$ cat src/rtl/alu_pipe.sv
// alu_pipe: handshaked MIPS execute ALU with a registered result and pc-relative branch resolution.
// Define ALU_MULDIV_EN to add iterative mult/multu/div/divu; HI appears on result_hi.
module alu_pipe #(
  parameter int unsigned WIDTH    = 32,
  parameter int unsigned PC_SHIFT = 2
) (
  input  logic                     clk,
  input  logic                     rst_n,
  input  logic                     in_valid,
  output logic                     in_ready,
  input  logic [5:0]               opcode,
  input  logic [5:0]               funct,
  input  logic [$clog2(WIDTH)-1:0] shamt,
  input  logic [WIDTH-1:0]         src,
  input  logic [WIDTH-1:0]         targ,
  input  logic [WIDTH-1:0]         imm,
  input  logic [WIDTH-1:0]         pc,
  input  logic [WIDTH-1:0]         jaddr,
  output logic                     out_valid,
  input  logic                     out_ready,
  output logic [WIDTH-1:0]         result,
  output logic [WIDTH-1:0]         result_hi,
  output logic                     br_taken,
  output logic                     illegal
);

  localparam int unsigned SW = $clog2(WIDTH);

  localparam logic [5:0] OP_RTYPE = 6'h00;
  localparam logic [5:0] OP_J     = 6'h02;
  localparam logic [5:0] OP_BEQ   = 6'h04;
  localparam logic [5:0] OP_BNE   = 6'h05;
  localparam logic [5:0] OP_ADDI  = 6'h08;
  localparam logic [5:0] OP_SLTI  = 6'h0A;
  localparam logic [5:0] OP_ANDI  = 6'h0C;
  localparam logic [5:0] OP_ORI   = 6'h0D;
  localparam logic [5:0] OP_LW    = 6'h23;
  localparam logic [5:0] OP_SW    = 6'h2B;

  localparam logic [5:0] F_SLL   = 6'h00;
  localparam logic [5:0] F_SRL   = 6'h02;
  localparam logic [5:0] F_SRA   = 6'h03;
  localparam logic [5:0] F_SLLV  = 6'h04;
  localparam logic [5:0] F_SRLV  = 6'h06;
  localparam logic [5:0] F_SRAV  = 6'h07;
  localparam logic [5:0] F_MULT  = 6'h18;
  localparam logic [5:0] F_MULTU = 6'h19;
  localparam logic [5:0] F_DIV   = 6'h1A;
  localparam logic [5:0] F_DIVU  = 6'h1B;
  localparam logic [5:0] F_ADD   = 6'h20;
  localparam logic [5:0] F_SUB   = 6'h22;
  localparam logic [5:0] F_AND   = 6'h24;
  localparam logic [5:0] F_OR    = 6'h25;
  localparam logic [5:0] F_XOR   = 6'h26;
  localparam logic [5:0] F_NOR   = 6'h27;
  localparam logic [5:0] F_SLT   = 6'h2A;
  localparam logic [5:0] F_SLTU  = 6'h2B;

  localparam logic [WIDTH-1:0] IMM_LO_MASK = WIDTH'(17'h0_FFFF);

  logic [WIDTH-1:0] alu_res;
  logic [WIDTH-1:0] br_tgt;
  logic [SW-1:0]    var_amt;
  logic             alu_br;
  logic             alu_ill;
  logic             accept;
  logic             load_alu;
`ifdef ALU_MULDIV_EN
  logic             md_op;
  logic             md_load;
  logic [WIDTH-1:0] md_lo_res;
  logic [WIDTH-1:0] md_hi_res;
`endif

  assign var_amt = src[SW-1:0];
  assign br_tgt  = pc + (imm << PC_SHIFT);
  assign accept  = in_valid && in_ready;

  // Single-cycle decode/execute
  always_comb begin
    alu_res = '0;
    alu_br  = 1'b0;
    alu_ill = 1'b0;
`ifdef ALU_MULDIV_EN
    md_op   = 1'b0;
`endif
    case (opcode)
      OP_RTYPE: begin
        case (funct)
          F_ADD:  alu_res = src + targ;
          F_SUB:  alu_res = src - targ;
          F_AND:  alu_res = src & targ;
          F_OR:   alu_res = src | targ;
          F_XOR:  alu_res = src ^ targ;
          F_NOR:  alu_res = ~(src | targ);
          F_SLT:  alu_res = {{(WIDTH-1){1'b0}}, $signed(src) < $signed(targ)};
          F_SLTU: alu_res = {{(WIDTH-1){1'b0}}, src < targ};
          F_SLL:  alu_res = targ << shamt;
          F_SRL:  alu_res = targ >> shamt;
          F_SRA:  alu_res = $unsigned($signed(targ) >>> shamt);
          F_SLLV: alu_res = targ << var_amt;
          F_SRLV: alu_res = targ >> var_amt;
          F_SRAV: alu_res = $unsigned($signed(targ) >>> var_amt);
          F_MULT, F_MULTU, F_DIV, F_DIVU: begin
`ifdef ALU_MULDIV_EN
            md_op = 1'b1;
`else
            alu_ill = 1'b1;
`endif
          end
          default: alu_ill = 1'b1;
        endcase
      end
      OP_ADDI, OP_LW, OP_SW: alu_res = src + imm;
      OP_ANDI: alu_res = src & (imm & IMM_LO_MASK);
      OP_ORI:  alu_res = src | (imm & IMM_LO_MASK);
      OP_SLTI: alu_res = {{(WIDTH-1){1'b0}}, $signed(src) < $signed(imm)};
      OP_BEQ: begin
        alu_br  = (src == targ);
        alu_res = alu_br ? br_tgt : pc;
      end
      OP_BNE: begin
        alu_br  = (src != targ);
        alu_res = alu_br ? br_tgt : pc;
      end
      OP_J: begin
        alu_br  = 1'b1;
        alu_res = jaddr;
      end
      default: alu_ill = 1'b1;
    endcase
  end

`ifdef ALU_MULDIV_EN
  typedef enum logic [1:0] {S_IDLE, S_BUSY, S_DONE} state_t;

  state_t           state_q, state_d;
  logic [SW-1:0]    cnt_q;
  logic [WIDTH-1:0] acc_hi_q, acc_lo_q, opb_q;
  logic             is_div_q, neg_lo_q, neg_hi_q, div0_q;
  logic             last_iter, md_start;
  logic             md_signed, src_neg, targ_neg;
  logic [WIDTH-1:0] src_mag, targ_mag;
  logic [WIDTH:0]   mul_sum, div_shift, div_diff;
  logic [WIDTH-1:0] step_hi, step_lo;
  logic [2*WIDTH-1:0] prod;

  assign last_iter = (cnt_q == SW'(WIDTH - 1));
  assign md_start  = accept && md_op;
  assign md_load   = (state_q == S_DONE);
  assign in_ready  = (state_q == S_IDLE) && (!out_valid || out_ready);
  assign load_alu  = accept && !md_op;

  always_ff @(posedge clk) begin
    if (!rst_n) state_q <= S_IDLE;
    else        state_q <= state_d;
  end

  always_comb begin
    state_d = state_q;
    case (state_q)
      S_IDLE:  if (md_start) state_d = S_BUSY;
      S_BUSY:  if (last_iter) state_d = S_DONE;
      S_DONE:  state_d = S_IDLE;
      default: state_d = S_IDLE;
    endcase
  end

  // Signed ops iterate on magnitudes; the sign is restored when the result is loaded
  assign md_signed = (funct == F_MULT) || (funct == F_DIV);
  assign src_neg   = md_signed && src[WIDTH-1];
  assign targ_neg  = md_signed && targ[WIDTH-1];
  assign src_mag   = src_neg  ? -src  : src;
  assign targ_mag  = targ_neg ? -targ : targ;

  // One shift-add (mult) or restoring-subtract (div) bit per clock
  always_comb begin
    mul_sum   = {1'b0, acc_hi_q} + (acc_lo_q[0] ? {1'b0, opb_q} : '0);
    div_shift = {acc_hi_q, acc_lo_q[WIDTH-1]};
    div_diff  = div_shift - {1'b0, opb_q};
    step_hi   = mul_sum[WIDTH:1];
    step_lo   = {mul_sum[0], acc_lo_q[WIDTH-1:1]};
    if (is_div_q) begin
      if (!div_diff[WIDTH]) begin
        step_hi = div_diff[WIDTH-1:0];
        step_lo = {acc_lo_q[WIDTH-2:0], 1'b1};
      end else begin
        step_hi = div_shift[WIDTH-1:0];
        step_lo = {acc_lo_q[WIDTH-2:0], 1'b0};
      end
    end
  end

  always_ff @(posedge clk) begin
    if (!rst_n) begin
      cnt_q    <= '0;
      acc_hi_q <= '0;
      acc_lo_q <= '0;
      opb_q    <= '0;
      is_div_q <= 1'b0;
      neg_lo_q <= 1'b0;
      neg_hi_q <= 1'b0;
      div0_q   <= 1'b0;
    end else if ((state_q == S_IDLE) && md_start) begin
      cnt_q    <= '0;
      acc_hi_q <= '0;
      is_div_q <= funct[1];
      neg_lo_q <= src_neg ^ targ_neg;
      neg_hi_q <= src_neg;
      div0_q   <= (targ == '0);
      acc_lo_q <= funct[1] ? src_mag  : targ_mag;
      opb_q    <= funct[1] ? targ_mag : src_mag;
    end else if (state_q == S_BUSY) begin
      cnt_q    <= cnt_q + SW'(1);
      acc_hi_q <= step_hi;
      acc_lo_q <= step_lo;
    end
  end

  // Sign fix-up; divide by zero yields all-ones quotient and remainder = src
  always_comb begin
    prod      = neg_lo_q ? -{acc_hi_q, acc_lo_q} : {acc_hi_q, acc_lo_q};
    md_lo_res = prod[WIDTH-1:0];
    md_hi_res = prod[2*WIDTH-1:WIDTH];
    if (is_div_q) begin
      md_lo_res = div0_q ? '1 : (neg_lo_q ? -acc_lo_q : acc_lo_q);
      md_hi_res = neg_hi_q ? -acc_hi_q : acc_hi_q;
    end
  end

  always_ff @(posedge clk) begin
    if (!rst_n)        result_hi <= '0;
    else if (load_alu) result_hi <= '0;
    else if (md_load)  result_hi <= md_hi_res;
  end
`else
  assign in_ready  = !out_valid || out_ready;
  assign load_alu  = accept;
  assign result_hi = '0;
`endif

  // Output register: holds while stalled, drops valid after a transfer with no new load
  always_ff @(posedge clk) begin
    if (!rst_n) begin
      out_valid <= 1'b0;
      result    <= '0;
      br_taken  <= 1'b0;
      illegal   <= 1'b0;
    end else if (load_alu) begin
      out_valid <= 1'b1;
      result    <= alu_res;
      br_taken  <= alu_br;
      illegal   <= alu_ill;
`ifdef ALU_MULDIV_EN
    end else if (md_load) begin
      out_valid <= 1'b1;
      result    <= md_lo_res;
      br_taken  <= 1'b0;
      illegal   <= 1'b0;
`endif
    end else if (out_ready) begin
      out_valid <= 1'b0;
    end
  end

endmodule

$ cat config.mk
export PLATFORM = ihp-sg13g2
export DESIGN_NAME = alu_pipe
export DESIGN_NICKNAME = d
export VERILOG_FILES = /design/src/rtl/alu_pipe.sv
export SDC_FILE = /design/constraint.sdc
export NUM_CORES = 1
export LEC_CHECK = 0
export BUFFER_PORTS_ARGS = -buffer_cell sg13g2_buf_2
export CORE_ASPECT_RATIO = 0.7
export CORE_MARGIN = 25
export CORE_UTILIZATION = 51
export DETAILED_ROUTE_END_ITERATION = 7
export PLACE_DENSITY = 0.72
export SLEW_MARGIN = 20
export SYNTH_ARGS = -nofsm -noshare
export SYNTH_HDL_FRONTEND = slang
export SYNTH_SLANG_ARGS = --single-unit
$ cat constraint.sdc
create_clock -name clk -period 3.5 [get_ports clk]
set_input_delay 0.525 -clock clk [delete_from_list [all_inputs] [get_ports clk]]
set_output_delay 0.525 -clock clk [all_outputs]
set_load 0.005 [all_outputs]
$ cat ihp-sg13g2_excerpts/config.mk
# Some lines of ihp-sg13g2/config.mk
# A value set with ?= is a default, which the design's own settings replace.
export DONT_USE_CELLS += \
sg13g2_lgcp_1 \
sg13g2_sighold \
sg13g2_slgcp_1 \
sg13g2_dfrbp_2
export MIN_ROUTING_LAYER    ?= Metal2
export MAX_ROUTING_LAYER    ?= Metal5
$ cat ihp-sg13g2_excerpts/tech.lef
# Some lines of ihp-sg13g2/lef/sg13g2_tech.lef
LAYER Metal1
  TYPE ROUTING ;
  DIRECTION HORIZONTAL ;
  PITCH 0.42 ;
  WIDTH 0.16 ;
END Metal1
LAYER Metal2
  TYPE ROUTING ;
  DIRECTION VERTICAL ;
  PITCH 0.48 ;
  WIDTH 0.20 ;
END Metal2
LAYER Metal3
  TYPE ROUTING ;
  DIRECTION HORIZONTAL ;
  PITCH 0.42 ;
  WIDTH 0.20 ;
END Metal3
LAYER Metal4
  TYPE ROUTING ;
  DIRECTION VERTICAL ;
  PITCH 0.48 ;
  WIDTH 0.20 ;
END Metal4
LAYER Metal5
  TYPE ROUTING ;
  DIRECTION HORIZONTAL ;
  PITCH 0.42 ;
  WIDTH 0.20 ;
END Metal5
# Some lines of ihp-sg13g2/lef/sg13g2_stdcell.lef
SITE CoreSite
  CLASS CORE ;
  SIZE 0.48 BY 3.78 ;
END CoreSite
$ cat ihp-sg13g2_excerpts/setRC.tcl
# Some lines of ihp-sg13g2/setRC.tcl
# kohm/um and pF/um, for estimates until the routed wires are extracted.
set_layer_rc -layer Metal2 -resistance 2.53519E-03 -capacitance 1.69121E-04
set_layer_rc -layer Metal3 -resistance 1.54329E-03 -capacitance 1.82832E-04
set_layer_rc -layer Metal4 -resistance 6.31424E-04 -capacitance 1.66454E-04
set_layer_rc -layer Metal5 -resistance 6.84051E-04 -capacitance 8.57431E-05
set_wire_rc -signal -resistance 2.07259E-03 -capacitance 1.73072E-04
set_wire_rc -clock -resistance 2.48603E-03 -capacitance 1.44812E-04
$ cat ihp-sg13g2_excerpts/cells.lib
/* Excerpt of the cell library that the flow read, with its values unchanged. It holds, for a
   selection of cell families, the type with the most instances after synthesis (run 1). It also
   covers part of the worst setup path after layout (run 1). Delay tables are given for some arcs of
   that path, cut to the rows and columns near its slews and loads. Where several tables fit an
   arc's edges, the slowest sets its delay; tables that set no delay on this path are left out. The
   other tables are samples, cut to their first index points. Other cells, attributes and tables are
   omitted. */
/* ihp-sg13g2/lib/sg13g2_stdcell_typ_1p20V_25C.lib */
library (sg13g2_stdcell_typ_1p20V_25C) {
  delay_model : table_lookup;
  capacitive_load_unit (1,pf);
  leakage_power_unit : "1pW";
  time_unit : "1ns";
  voltage_unit : "1V";
  nom_temperature : 25;
  nom_voltage : 1.2;
  operating_conditions (sg13g2_stdcell_typ_1p20V_25C) {
    process : 1;
    temperature : 25;
    voltage : 1.2;
  }
  power_lut_template (POWER_7x7ds1) {
    variable_1 : input_transition_time;
    variable_2 : total_output_net_capacitance;
  }
  lu_table_template (TIMING_DELAY_7x7ds1) {
    variable_1 : input_net_transition;
    variable_2 : total_output_net_capacitance;
  }
  cell (sg13g2_a21o_1) {
    area : 12.7008;
    pin (X) {
      direction : "output";
      function : "((A1*A2)+B1)";
      timing () {
        related_pin : "A2";
        timing_sense : positive_unate;
        timing_type : combinational;
        when : "!B1";
        cell_fall (TIMING_DELAY_7x7ds1) {
          index_1 ("0.0186, 0.0966");
          index_2 ("0.001, 0.0234");
          values ( \
            "0.100553, 0.165033", \
            "0.131804, 0.196942" \
          );
        }
      }
    }
    pin (A1) {
      direction : "input";
      capacitance : 0.00271758;
    }
    pin (A2) {
      direction : "input";
      capacitance : 0.00280734;
    }
    pin (B1) {
      direction : "input";
      capacitance : 0.00263163;
    }
  }
  cell (sg13g2_a21oi_1) {
    area : 9.072;
    pin (Y) {
      direction : "output";
      function : "!((A1*A2)+B1)";
      timing () {
        related_pin : "B1";
        timing_sense : negative_unate;
        timing_type : combinational;
        when : "(A1 * !A2)";
        cell_rise (TIMING_DELAY_7x7ds1) {
          index_1 ("0.0186, 0.0966, 0.174");
          index_2 ("0.001, 0.0234");
          values ( \
            "0.0442518, 0.177882", \
            "0.0714742, 0.213119", \
            "0.0880628, 0.246723" \
          );
        }
      }
    }
    pin (A1) {
      direction : "input";
      capacitance : 0.00301392;
    }
    pin (A2) {
      direction : "input";
      capacitance : 0.00304949;
    }
    pin (B1) {
      direction : "input";
      capacitance : 0.00287829;
    }
  }
  cell (sg13g2_and4_1) {
    area : 14.5152;
    pin (X) {
      direction : "output";
      function : "(A*B*C*D)";
      timing () {
        related_pin : "B";
        timing_sense : positive_unate;
        timing_type : combinational;
        cell_fall (TIMING_DELAY_7x7ds1) {
          index_1 ("0.0966, 0.174");
          index_2 ("0.001, 0.0234");
          values ( \
            "0.106531, 0.165229", \
            "0.131452, 0.191854" \
          );
        }
      }
    }
    pin (A) {
      direction : "input";
      capacitance : 0.00236977;
    }
    pin (B) {
      direction : "input";
      capacitance : 0.00249579;
    }
    pin (C) {
      direction : "input";
      capacitance : 0.00249119;
    }
    pin (D) {
      direction : "input";
      capacitance : 0.00249915;
    }
  }
  cell (sg13g2_buf_1) {
    area : 7.2576;
    cell_leakage_power : 110.317;
    pin (X) {
      direction : "output";
      function : "A";
      timing () {
        related_pin : "A";
        timing_sense : positive_unate;
        timing_type : combinational;
        cell_rise (TIMING_DELAY_7x7ds1) {
          index_1 ("0.174, 0.3294, 0.6408");
          index_2 ("0.001, 0.0234, 0.039");
          values ( \
            "0.103788, 0.170779, 0.214343", \
            "0.132908, 0.202704, 0.246186", \
            "0.172056, 0.249008, 0.292117" \
          );
        }
      }
    }
    pin (A) {
      direction : "input";
      capacitance : 0.00226339;
    }
  }
  cell (sg13g2_mux2_1) {
    area : 18.144;
    pin (X) {
      direction : "output";
      function : "(!S*A0)+(S*A1)";
      timing () {
        related_pin : "S";
        timing_sense : negative_unate;
        timing_type : combinational;
        when : "(A0 * !A1)";
        cell_fall (TIMING_DELAY_7x7ds1) {
          index_1 ("0.0186, 0.0966, 0.174, 0.3294");
          index_2 ("0.001, 0.0234");
          values ( \
            "0.138607, 0.204684", \
            "0.171992, 0.237997", \
            "0.193266, 0.259153", \
            "0.223782, 0.289763" \
          );
        }
      }
    }
    pin (A0) {
      direction : "input";
      capacitance : 0.00278055;
    }
    pin (A1) {
      direction : "input";
      capacitance : 0.00288461;
    }
    pin (S) {
      direction : "input";
      capacitance : 0.00505031;
    }
  }
  cell (sg13g2_nor2_1) {
    area : 7.2576;
    cell_leakage_power : 82.9235;
    pin (Y) {
      direction : "output";
      function : "!(A+B)";
    }
    pin (A) {
      direction : "input";
      capacitance : 0.00304068;
    }
    pin (B) {
      direction : "input";
      capacitance : 0.00291906;
    }
  }
  cell (sg13g2_nor3_1) {
    area : 9.072;
    pin (Y) {
      direction : "output";
      function : "!(A+B+C)";
      timing () {
        related_pin : "A";
        timing_sense : negative_unate;
        timing_type : combinational;
        cell_rise (TIMING_DELAY_7x7ds1) {
          index_1 ("0.0186, 0.0966");
          index_2 ("0.001, 0.0234, 0.039");
          values ( \
            "0.0767666, 0.275602, 0.412142", \
            "0.10234, 0.302984, 0.439952" \
          );
        }
      }
    }
    pin (A) {
      direction : "input";
      capacitance : 0.00301098;
    }
    pin (B) {
      direction : "input";
      capacitance : 0.00302226;
    }
    pin (C) {
      direction : "input";
      capacitance : 0.00289876;
    }
  }
  cell (sg13g2_o21ai_1) {
    area : 9.072;
    cell_leakage_power : 126.64;
    pin (Y) {
      direction : "output";
      function : "!((A1+A2)*B1)";
      timing () {
        related_pin : "A1";
        timing_sense : negative_unate;
        timing_type : combinational;
        cell_fall (TIMING_DELAY_7x7ds1) {
          index_1 ("0.0186, 0.0966, 0.174");
          index_2 ("0.001, 0.0234, 0.039");
          values ( \
            "0.0463427, 0.141384, 0.206096", \
            "0.0732122, 0.176555, 0.241735", \
            "0.089886, 0.206298, 0.274053" \
          );
        }
      }
      internal_power () {
        related_pin : "B1";
        rise_power (POWER_7x7ds1) {
          index_1 ("0.0186, 0.0966");
          index_2 ("0.001, 0.0234, 0.039");
          values ( \
            "0.00172614, 0.00224959, 0.00224182", \
            "0.00156982, 0.00200902, 0.00204874" \
          );
        }
      }
    }
    pin (A1) {
      direction : "input";
      capacitance : 0.00337155;
    }
    pin (A2) {
      direction : "input";
      capacitance : 0.0033406;
    }
    pin (B1) {
      direction : "input";
      capacitance : 0.00320963;
    }
  }
}
* Cells and area after synthesis (run 1), for the excerpt's cell types
** Cells by type
- o21ai_1 :: number 340, area of all instances 3084.5 µm²
- nor2_1 :: number 330, area of all instances 2395.0 µm²
- buf_1 :: number 327, area of all instances 2373.2 µm²
- a21oi_1 :: number 292, area of all instances 2649.0 µm²
- mux2_1 :: number 161, area of all instances 2921.2 µm²
- nor3_1 :: number 84, area of all instances 762.0 µm²
- a21o_1 :: number 54, area of all instances 685.8 µm²
- and4_1 :: number 6, area of all instances 87.1 µm²
- other types (30) :: number 1286, area of all instances 15983.2 µm²
- total :: number 2880, area of all instances 30941.2 µm²

* Worst setup path after layout (run 1), arc by arc
Loads are pin plus wire capacitance. Wire resistance can move a delay away from a plain table lookup.
** Start of the path
- Path type :: input -> register
- Arrival at the input port :: 0.5250 ns
** Arc by arc
- buf_2 :: timing arc A to X, edge in and out fall to fall, input wire delay 0.0001 ns, input transition 0.0001 ns, load 0.0306 pF, cell delay 0.0916 ns
- a21o_1 :: timing arc A2 to X, edge in and out fall to fall, input wire delay 0.0003 ns, input transition 0.0584 ns, load 0.0078 pF, cell delay 0.1360 ns
- a221oi_1 :: timing arc B1 to Y, edge in and out fall to rise, input wire delay 0.0000 ns, input transition 0.0401 ns, load 0.0123 pF, cell delay 0.2042 ns
- buf_1 :: timing arc A to X, edge in and out rise to rise, input wire delay 0.0003 ns, input transition 0.2130 ns, load 0.0186 pF, cell delay 0.1643 ns
- o21ai_1 :: timing arc A2 to Y, edge in and out rise to fall, input wire delay 0.0002 ns, input transition 0.0861 ns, load 0.0128 pF, cell delay 0.1144 ns
- a221oi_1 :: timing arc B1 to Y, edge in and out fall to rise, input wire delay 0.0001 ns, input transition 0.1023 ns, load 0.0155 pF, cell delay 0.2561 ns
- a21oi_1 :: timing arc A2 to Y, edge in and out rise to fall, input wire delay 0.0003 ns, input transition 0.2520 ns, load 0.0345 pF, cell delay 0.2844 ns
- nor3_2 :: timing arc A to Y, edge in and out fall to rise, input wire delay 0.0013 ns, input transition 0.2528 ns, load 0.0122 pF, cell delay 0.1738 ns
- o21ai_1 :: timing arc A1 to Y, edge in and out rise to fall, input wire delay 0.0001 ns, input transition 0.1372 ns, load 0.0208 pF, cell delay 0.1792 ns
- and4_1 :: timing arc B to X, edge in and out fall to fall, input wire delay 0.0002 ns, input transition 0.1484 ns, load 0.0049 pF, cell delay 0.1336 ns
- nor3_1 :: timing arc A to Y, edge in and out fall to rise, input wire delay 0.0000 ns, input transition 0.0308 ns, load 0.0337 pF, cell delay 0.3699 ns
- buf_1 :: timing arc A to X, edge in and out rise to rise, input wire delay 0.0007 ns, input transition 0.4418 ns, load 0.0310 pF, cell delay 0.2401 ns
- mux2_1 :: timing arc S to X, edge in and out rise to fall, input wire delay 0.0004 ns, input transition 0.1342 ns, load 0.0042 pF, cell delay 0.1916 ns
- nor4_1 :: timing arc C to Y, edge in and out fall to rise, input wire delay 0.0000 ns, input transition 0.0385 ns, load 0.0052 pF, cell delay 0.1538 ns
- a21oi_1 :: timing arc A2 to Y, edge in and out rise to fall, input wire delay 0.0001 ns, input transition 0.1466 ns, load 0.0070 pF, cell delay 0.1145 ns
- a21oi_1 :: timing arc B1 to Y, edge in and out fall to rise, input wire delay 0.0001 ns, input transition 0.0713 ns, load 0.0053 pF, cell delay 0.0892 ns
- a21oi_1 :: timing arc A2 to Y, edge in and out rise to fall, input wire delay 0.0000 ns, input transition 0.0760 ns, load 0.0036 pF, cell delay 0.0767 ns
** End of the path
- Arrival time :: 3.5031 ns
- Required time :: 3.5383 ns
- Slack :: 0.0352 ns

==> key figures, run 1 <==
Yosys
  – Seq/Total Area, Yosys: 0.0554
  – Synth top cells by count: o21ai_1, nor2_1, buf_1
  – Post-synth top area share: 0.0997
  – Synthesized area per cell: 10.7 um2
  – YS warnings: 1
  – Top cell type by total area after synthesis: o21ai_1
  – Cell Area, Synth: 30900 um2
  – Most used DFF post-synth: dfrbpq_1
  – Top-count cell post-synth: o21ai_1
  – #FFs+latches synth: 35
  – Syn Inst Count: 2880
  – Synth top area cells: o21ai_1, mux2_1, a21oi_1
  – Unique masters post-synth: 38

Clock network
  – Total clock sinks: 35
  – H-tree levels: 3
  – Cts repair resizes: 0
  – CTS Root Buffer Type: buf_16
  – Clock insertion delay at the later pin of the skew report: 170 ps
  – Post-CTS Setup Bufs: 0
  – Post-CTS Hold Fix Bufs: 0
  – Num CTS Buffers: 9
  – CTS tree: done
  – Reg clk slew, reported paths: 20 ps
  – Clock buffer depth: 2

Setup path
  – Worst-path cell chain: buf_2 > a21o_1 > a221oi_1 > buf_1 > o21ai_1 > a221oi_1 > a21oi_1 > nor3_2 > o21ai_1 > and4_1 > nor3_1 > buf_1 > mux2_1 > nor4_1 > a21oi_1 > a21oi_1 > a21oi_1
  – CP Capture Type: flip-flop
  – Setup crit start kind: primary input
  – CP Class: in -> reg
  – Cell family with most CP delay: compound AO/OA/AOI/OAI gates
  – Worst path max stage delay: 370 ps
  – Worst path bufs/invs: 3
  – Critical path required time: 3540 ps
  – Crit path max fanout: 7
  – Data arrival, critical path: 3500 ps
  – Worst path slowest cell: nor3_1
  – Cell mode on critical path: a21oi_1

Detailed routing
  – Metal4 WL post-DR: 9.96 mm
  – DRT Metal2 WL: 42.3 mm
  – Via density per instance: 7.44
  – DRC viols: 0
  – TritonRoute pass-1 iters: 5
  – DR WL/cell: 35.4 um
  – Routed wl Metal3: 54.4 mm
  – Total Wirelength: 110 mm
  – Final ANT Viol Nets: 0
  – Vias after detailed routing: 23143
  – Iter 0 DRT Violations: 2348

Place
  – Placed cell area: 32700 um2
  – Final GP Congestion: 0.712
  – Placed cells: 3098
  – DP Worst Slack: 96.8 ps
  – Post-detail-place hpwl: 94.5 mm
  – I/O Buffers: 216

Timing
  – Period Utilization, post-route: 0.990
  – Rel. slew slack: 0.695
  – Final Hold Fails: 0
  – Worst Tran Pin Value: 764 ps
  – Max-fanout violation count: 0
  – WHS: 337 ps
  – RSZ-0062 raised after global routing: no
  – Max Fclk: 0.289 GHz
  – Setup_tns: 0 ps
  – Skew final: 1.51 ps
  – Slew Limit Fails: 0
  – Crit path time final: 3460 ps
  – Setup-failing EPs final: 0
  – Post-route setup slack: 35.2 ps

Floorplan
  – Rows: 54
  – Total die area: 88200 um2
  – Die Ht: 256 um
  – Initial core utilization: 0.516
  – Tap cells: 0
  – Die span in x: 344 um
  – Top Ports: 249
  – Core area: 60000 um2

Layout
  – Layout Area Growth over Synthesis: 7.06%
  – Fin nets: 3290
  – Final Non-Filler Cells: 3112
  – Share of layout cells above drive strength 1: 0.0884
  – Post-route cell area: 33100 um2
  – Utilization after layout: 0.552
  – Antenna Cells: 0

Global route
  – Vias in the first global route: 21461
  – Global-route usage over all layers: 0.156
  – Grt ovf: 0
  – First-pass GRT wire length: 159 mm
  – Initial antenna violation count: 0
  – Pin count of the biggest net entering global routing: 9

Run status
  – Status: finished, final reports clean

Power and ir drop
  – Power Total: 2.92 mW
  – Leakage: 1810 nW
  – P per Cell Area: 88.2 nW/um2
  – Worst-case vdd ir drop: 0.00440 V

Worst hold path
  – Hold Path Class: reg -> reg

Run
  – # Max-Cap Violations: 0
==> layer usage <==
layer,share of wire,up-vias,GRT usage
Metal5,0.032,-,0.0140
Metal4,0.090,214,0.00856
Metal3,0.49,1763,0.283
Metal2,0.38,10643,0.320
Metal1,-,10523,-
==> registers in the layout (all words and copies together) (netlist names) <==
register and flops:
result 32, br_taken 1, illegal 1, out_valid 1
==> cells by family (layout without fill, tap and decap cells) <==
family / count (synthesis) / in the layout / synth area share
AO/OA/AOI/OAI: 899 / 899 / 0.297
XOR/XNOR: 172 / 172 / 0.0807
buffers and inverters: 525 / 692 / 0.131
flip-flops: 35 / 35 / 0.0554
multiplexers: 208 / 208 / 0.152
other: 2 / 67 / 0.000469
AND/OR/NAND/NOR: 1039 / 1039 / 0.284
==> area by class of cell <==
type / instances / area, um2
clock buffer: 9 / 408
fill: 3681 / 26800
multi-input combinational: 2318 / 25200
sequential: 35 / 1710
timing repair buffer: 577 / 4780
clock inverter: 5 / 27.2
tie: 67 / 486
inverter: 101 / 553
==> where the power goes <==
| part | switching [mW] | internal, mW |
|---|---|---|
| combinational | 1.09 | 0.695 |
| clock | 0.171 | 0.378 |
| sequential | 0.0113 | 0.574 |
==> worst register-to-register path, stage delays in order, from the launching register on <==
cell	delay, ps
dfrbpq_1	170
nand2b_1	80
nand2_1	240
buf_1	200
buf_1	190
a21oi_1	210
o21ai_1	90
a221oi_1	130
a21oi_1	90
==> cells in the final DEF, fill, tap and decap left out, types with 69 or more instances in the layout <==
cell type / Yosys / routed
buf_2: 73 / 242
inv_1: 99 / 104
nor3_1: 84 / 84
nor2_1: 330 / 330
a21oi_1: 292 / 292
a22oi_1: 91 / 91
buf_1: 327 / 323
mux2_1: 161 / 161
a221oi_1: 119 / 119
xnor2_1: 103 / 103
nand3_1: 70 / 70
xor2_1: 69 / 69
nand2_1: 245 / 245
o21ai_1: 340 / 340
==> final timing paths <==
kind / from / to / slack (ps) / cells past startpoint
max reg2reg: out_valid$_SDFFE_PN0P_ / result[22]$_SDFFE_PN0P_ / 1970 / 8
max: targ[0] / result[27]$_SDFFE_PN0P_ / 40 / 17
min: result[24]$_SDFFE_PN0P_ / result[24]$_SDFFE_PN0P_ / 340 / 2
min reg2reg: result[24]$_SDFFE_PN0P_ / result[24]$_SDFFE_PN0P_ / 340 / 2
Note: power is estimated with default switching activity, not from simulation.
==> inputs of run 2 (changes only) <==
--- a/config.mk
+++ b/config.mk
@@ -8,9 +8,9 @@
 export BUFFER_PORTS_ARGS = -buffer_cell sg13g2_buf_2
 export CORE_ASPECT_RATIO = 0.7
 export CORE_MARGIN = 25
-export CORE_UTILIZATION = 51
+export CORE_UTILIZATION = 50
 export DETAILED_ROUTE_END_ITERATION = 7
-export PLACE_DENSITY = 0.72
+export PLACE_DENSITY = 0.71
 export SLEW_MARGIN = 20
 export SYNTH_ARGS = -nofsm -noshare
 export SYNTH_HDL_FRONTEND = slang
==> constraint.sdc (replaced) <==
create_clock -name clk -period 3.8 [get_ports clk]
set_input_delay 0.57 -clock clk [delete_from_list [all_inputs] [get_ports clk]]
set_output_delay 0.57 -clock clk [all_outputs]
set_load 0.005 [all_outputs]
==> run 2 against run 1 <==
Net effect:
- setup slack better by 230 ps
- worst hold slack got worse by 4.8 ps
- final area fell by 1.2%
- largest power group unchanged
- first-iteration DRC count grew 6.3%
- highest routed layer unchanged
- power decreased by 8.4%
- clock-buffer cell count is the same
- via count decreased by 0.64%
- sequential share of layout area grew 0.061 points
- combinational power is 9% lower
==> key figures, run 2 (same netlist as run 1, synthesis figures left out) <==
Setup path
  – Worst path slowest cell: xnor2_1
  – CP Capture Type: flip-flop
  – Crit path max fanout: 8
  – Cell mode on critical path: buf_1
  – Worst-path cell chain: buf_2 > buf_1 > buf_1 > xnor2_1 > nand4_1 > nor4_1 > nand4_1 > nor2_1 > xnor2_1 > buf_1 > buf_1 > nor2_1 > xor2_1 > a221oi_1 > a21oi_1
  – Critical path required time: 3840 ps
  – Data arrival, critical path: 3570 ps
  – Worst path max stage delay: 310 ps
  – Setup crit start kind: primary input
  – CP Class: in -> reg

Global route
  – Initial antenna violation count: 0
  – Pin count of the biggest net entering global routing: 9
  – First-pass GRT wire length: 159 mm
  – Global-route usage over all layers: 0.153
  – Grt ovf: 0
  – Vias in the first global route: 21622

Layout
  – Max reg flops: 32
  – Antenna Cells: 0
  – Number of fill cells: 3761
  – Most common cell after layout, fill and taps aside: o21ai_1
  – Reg with most FFs: result
  – Layout Area Growth over Synthesis: 5.82%
  – Post-route cell area: 32700 um2
  – Share of layout cells above drive strength 1: 0.0838
  – Most frequent cells in the layout: o21ai_1, nor2_1, buf_1
  – Fin nets: 3256
  – Final Non-Filler Cells: 3078

Detailed routing
  – Via density per instance: 7.47
  – Final ANT Viol Nets: 0
  – DRT Metal2 WL: 43.3 mm
  – DRC viols: 0
  – Vias after detailed routing: 22995
  – Total Wirelength: 110 mm
  – TritonRoute pass-1 iters: 7
  – DR WL/cell: 35.7 um
  – Metal4 WL post-DR: 9.21 mm
  – Routed wl Metal3: 53.2 mm
  – Iter 0 DRT Violations: 2496

Place
  – Placed cells: 3064
  – Final GP Congestion: 0.715
  – I/O Buffers: 216
  – Placed cell area: 32300 um2
  – DP Worst Slack: 110 ps
  – Post-detail-place hpwl: 94.5 mm

Clock network
  – Reg clk slew, reported paths: 20 ps
  – Clock insertion delay at the later pin of the skew report: 170 ps
  – Total clock sinks: 35
  – Num CTS Buffers: 9
  – Clock buffer depth: 2
  – CTS Root Buffer Type: buf_16
  – H-tree levels: 3
  – CTS tree: done

Timing
  – Slew Limit Fails: 0
  – Post-route setup slack: 270 ps
  – Period Utilization, post-route: 0.929
  – Worst Tran Pin Value: 911 ps
  – Max Fclk: 0.283 GHz
  – Final Hold Fails: 0
  – Crit path time final: 3530 ps
  – RSZ-0062 raised after global routing: no
  – Skew final: 3.14 ps
  – Max-fanout violation count: 0
  – Setup-failing EPs final: 0
  – Rel. slew slack: 0.637
  – Setup_tns: 0 ps

Run status
  – Status: finished, final reports clean

Floorplan
  – Tap cells: 0
  – Core area: 60600 um2
  – Die Ht: 258 um
  – Initial core utilization: 0.511
  – Top Ports: 249
  – Die span in x: 347 um
  – Rows: 54
  – Total die area: 89700 um2

Worst hold path
  – Hold Path Class: reg -> reg

Power and ir drop
  – P per Cell Area: 81.7 nW/um2
  – Leakage: 1850 nW
  – Worst-case vdd ir drop: 0.00488 V
  – Power Total: 2.68 mW

Run
  – # Max-Cap Violations: 0
-- run 2: changes by cell type in the layout (fill, tap and decap cells not counted) --
cell	before	now
buf_1	323	307
buf_2	242	235
buf_4	5	0
buf_8	7	1
nor4_1	27	26
nor4_2	4	5
-- run 2: area by class of cell --
| cell class | instances | area [um2] | share of cell area |
|---|---|---|---|
| Clock buffer | 9 | 408 | 0.0125 |
| Clock inverter | 5 | 27.2 | 0.000831 |
| Inverter | 101 | 553 | 0.0169 |
| Multi-Input combinational cell | 2318 | 25200 | 0.769 |
| Sequential cell | 35 | 1710 | 0.0524 |
| Tie cell | 67 | 486 | 0.0148 |
| Timing Repair Buffer | 543 | 4380 | 0.134 |
-- run 2: metrics by stage --
stage | hold slack [ps] | util
after global routing | 358 | 0.541
after CTS | 339 | 0.541
after floorplan | 315 | -
final | 332 | 0.541
after global placement | 323 | 0.533
after detailed placement | 330 | 0.533
-- run 2: final timing paths --
path / start / to / slack, ps / cells after the start
worst max-delay path: src[1] / result[11]$_SDFFE_PN0P_ / 270 / 15
worst min-delay path: result[19]$_SDFFE_PN0P_ / result[19]$_SDFFE_PN0P_ / 330 / 2
worst max register to register: out_valid$_SDFFE_PN0P_ / result[29]$_SDFFE_PN0P_ / 2300 / 8
worst min register to register: result[19]$_SDFFE_PN0P_ / result[19]$_SDFFE_PN0P_ / 330 / 2
-- run 2: what timing repair did --
action / CTS / global route
setup buffers: 0 / 0
setup endpoints to repair: 0 / 3
hold buffers: 0 / 0
hold endpoints to repair: 0 / 0
resized for setup: 0 / 1
-- run 2: routing by layer --
metal | GRT usage | share of wire
Metal4 | 0.00772 | 0.084
Metal3 | 0.271 | 0.48
Metal5 | 0.0172 | 0.038
Metal2 | 0.318 | 0.39
-- run 2: critical path, delay by kind of cell --
family          cells  cell delay [ps]
compound gates      2              300
simple gates        5              940
buf+inv             5             1060
xor+xnor            3              690
-- run 2: report_power, final --
group	internal [mW]	switching [mW]	total (mW)
clock	0.348	0.160	0.509
sequential	0.528	0.0112	0.540
combinational	0.627	1.00	1.63
total	1.50	1.17	2.68
==> inputs of run 3 (changes only) <==
--- a/config.mk
+++ b/config.mk
@@ -10,7 +10,8 @@
 export CORE_MARGIN = 25
 export CORE_UTILIZATION = 50
 export DETAILED_ROUTE_END_ITERATION = 7
-export PLACE_DENSITY = 0.71
+export MAX_ROUTING_LAYER = Metal4
+export PLACE_DENSITY = 0.81
 export SLEW_MARGIN = 20
 export SYNTH_ARGS = -nofsm -noshare
 export SYNTH_HDL_FRONTEND = slang
==> run 3 against run 2 <==
Net effect:
- sequential power about the same
- worst hold slack about the same
- sequential share of layout area barely moved
- global-route usage increased by 6.4 points
- largest cell class unchanged
- largest power group unchanged
==> key figures, run 3 (same netlist as run 1, synthesis figures left out) <==
Timing
  – Worst Tran Pin Value: 576 ps
  – Post-route setup slack: 84.5 ps
  – Period Utilization, post-route: 0.978
  – Crit path time final: 3720 ps
  – Max-fanout violation count: 0
  – Setup-failing EPs final: 0
  – Skew final: 2.68 ps
  – Max Fclk: 0.269 GHz
  – Rel. slew slack: 0.770
  – RSZ-0062 raised after global routing: no
  – Final Hold Fails: 0
  – Setup_tns: 0 ps
  – Slew Limit Fails: 0
  – WHS: 332 ps

Place
  – Placed cells: 3072
  – Placed cell area: 32400 um2
  – DP Worst Slack: 127 ps
  – Final GP Congestion: 0.928
  – I/O Buffers: 216
  – Post-detail-place hpwl: 96.4 mm

Clock network
  – Clock insertion delay at the later pin of the skew report: 170 ps
  – CTS tree: done
  – Num CTS Buffers: 9
  – CTS Root Buffer Type: buf_16
  – Post-CTS Hold Fix Bufs: 0
  – Total clock sinks: 35
  – Post-CTS Setup Bufs: 0
  – Clock buffer depth: 2
  – Reg clk slew, reported paths: 20 ps
  – Cts repair resizes: 0
  – H-tree levels: 3

Layout
  – Final Non-Filler Cells: 3086
  – Utilization after layout: 0.542
  – Share of layout cells above drive strength 1: 0.0833
  – Fin nets: 3264
  – Post-route cell area: 32800 um2
  – Reg with most FFs: result
  – Most common cell after layout, fill and taps aside: o21ai_1
  – Antenna Cells: 0
  – Max reg flops: 32
  – Layout Area Growth over Synthesis: 6.04%
  – Most frequent cells in the layout: o21ai_1, nor2_1, buf_1

Setup path
  – Worst path slowest cell: nor4_1
  – Cell family with most CP delay: simple AND/OR/NAND/NOR gates
  – Setup crit start kind: primary input
  – CP Capture Type: flip-flop
  – Worst path max stage delay: 480 ps
  – Critical path required time: 3840 ps
  – Data arrival, critical path: 3750 ps
  – CP Class: in -> reg
  – Crit path max fanout: 8
  – FF-to-FF path depth: 8
  – Total stage count of the critical path: 17
  – Worst-path cell chain: buf_2 > buf_1 > nand2_1 > nor4_1 > mux2_1 > buf_2 > buf_8 > buf_2 > buf_1 > mux4_1 > mux2_1 > o21ai_1 > o21ai_1 > nand2_1 > nand4_1 > o21ai_1 > a21oi_1
  – Worst path bufs/invs: 6

Global route
  – First-pass GRT wire length: 162 mm
  – Vias in the first global route: 21603
  – Global-route usage over all layers: 0.216
  – Initial antenna violation count: 0
  – Pin count of the biggest net entering global routing: 9
  – Grt ovf: 0

Run
  – # Max-Cap Violations: 0

Power and ir drop
  – Leakage: 1880 nW
  – P per Cell Area: 83.0 nW/um2
  – Worst-case vdd ir drop: 0.00366 V
  – Power Total: 2.72 mW

Detailed routing
  – Routed wl Metal3: 58.9 mm
  – TritonRoute pass-1 iters: 7
  – Via density per instance: 7.71
  – Final ANT Viol Nets: 0
  – DR WL/cell: 36.9 um
  – DRT Metal2 WL: 42.4 mm
  – Vias after detailed routing: 23786
  – Metal4 WL post-DR: 12.5 mm
  – DRC viols: 0
  – Total Wirelength: 114 mm
  – Iter 0 DRT Violations: 3086

Floorplan
  – Die Ht: 258 um
  – Core area: 60600 um2
  – Initial core utilization: 0.511
  – Rows: 54
  – Top Ports: 249
  – Die span in x: 347 um
  – Tap cells: 0
  – Total die area: 89700 um2

Worst hold path
  – Hold path depth: 2
  – Hold Path Class: reg -> reg

Run status
  – Status: finished, final reports clean
run 3: cell types whose count changed in the layout (fill, tap and decap cells not counted), sizes merged:
cell	delta
buf	+8
run 3: area by class of cell:
type                            count  area [um2]
Timing Repair Buffer              551        4460
Clock buffer                        9         408
Inverter                          101         553
Fill cell                        3628       27700
Tie cell                           67         486
Sequential cell                    35        1710
Multi-Input combinational cell   2318       25200
Clock inverter                      5        27.2
run 3: routing by layer:
layer / GRT usage / part of all wire / up-vias
Metal5: - / 0 / -
Metal4: 0.00455 / 0.11 / 0
Metal3: 0.293 / 0.52 / 2363
Metal2: 0.329 / 0.37 / 10946
Metal1: - / - / 10477
run 3: worst paths after layout:
check                                             from                       to  slack [ps]
worst min-delay path             br_taken$_SDFFE_PN0P_    br_taken$_SDFFE_PN0P_         330
worst max-delay path                          funct[0]   result[0]$_SDFFE_PN0P_          80
worst max register to register  out_valid$_SDFFE_PN0P_  result[12]$_SDFFE_PN0P_        2080
worst min register to register   br_taken$_SDFFE_PN0P_    br_taken$_SDFFE_PN0P_         330
run 3: tightest hold or removal path: stages, from the launching register on:
cell	delay, ps
dfrbpq_1	170
o21ai_1	90
a21oi_1	30
run 3: power by group:
group | internal [mW] | switching (mW) | total (mW)
registers | 0.528 | 0.0132 | 0.542
logic | 0.631 | 1.04 | 1.67
clock network | 0.348 | 0.160 | 0.510
total | 1.51 | 1.22 | 2.72
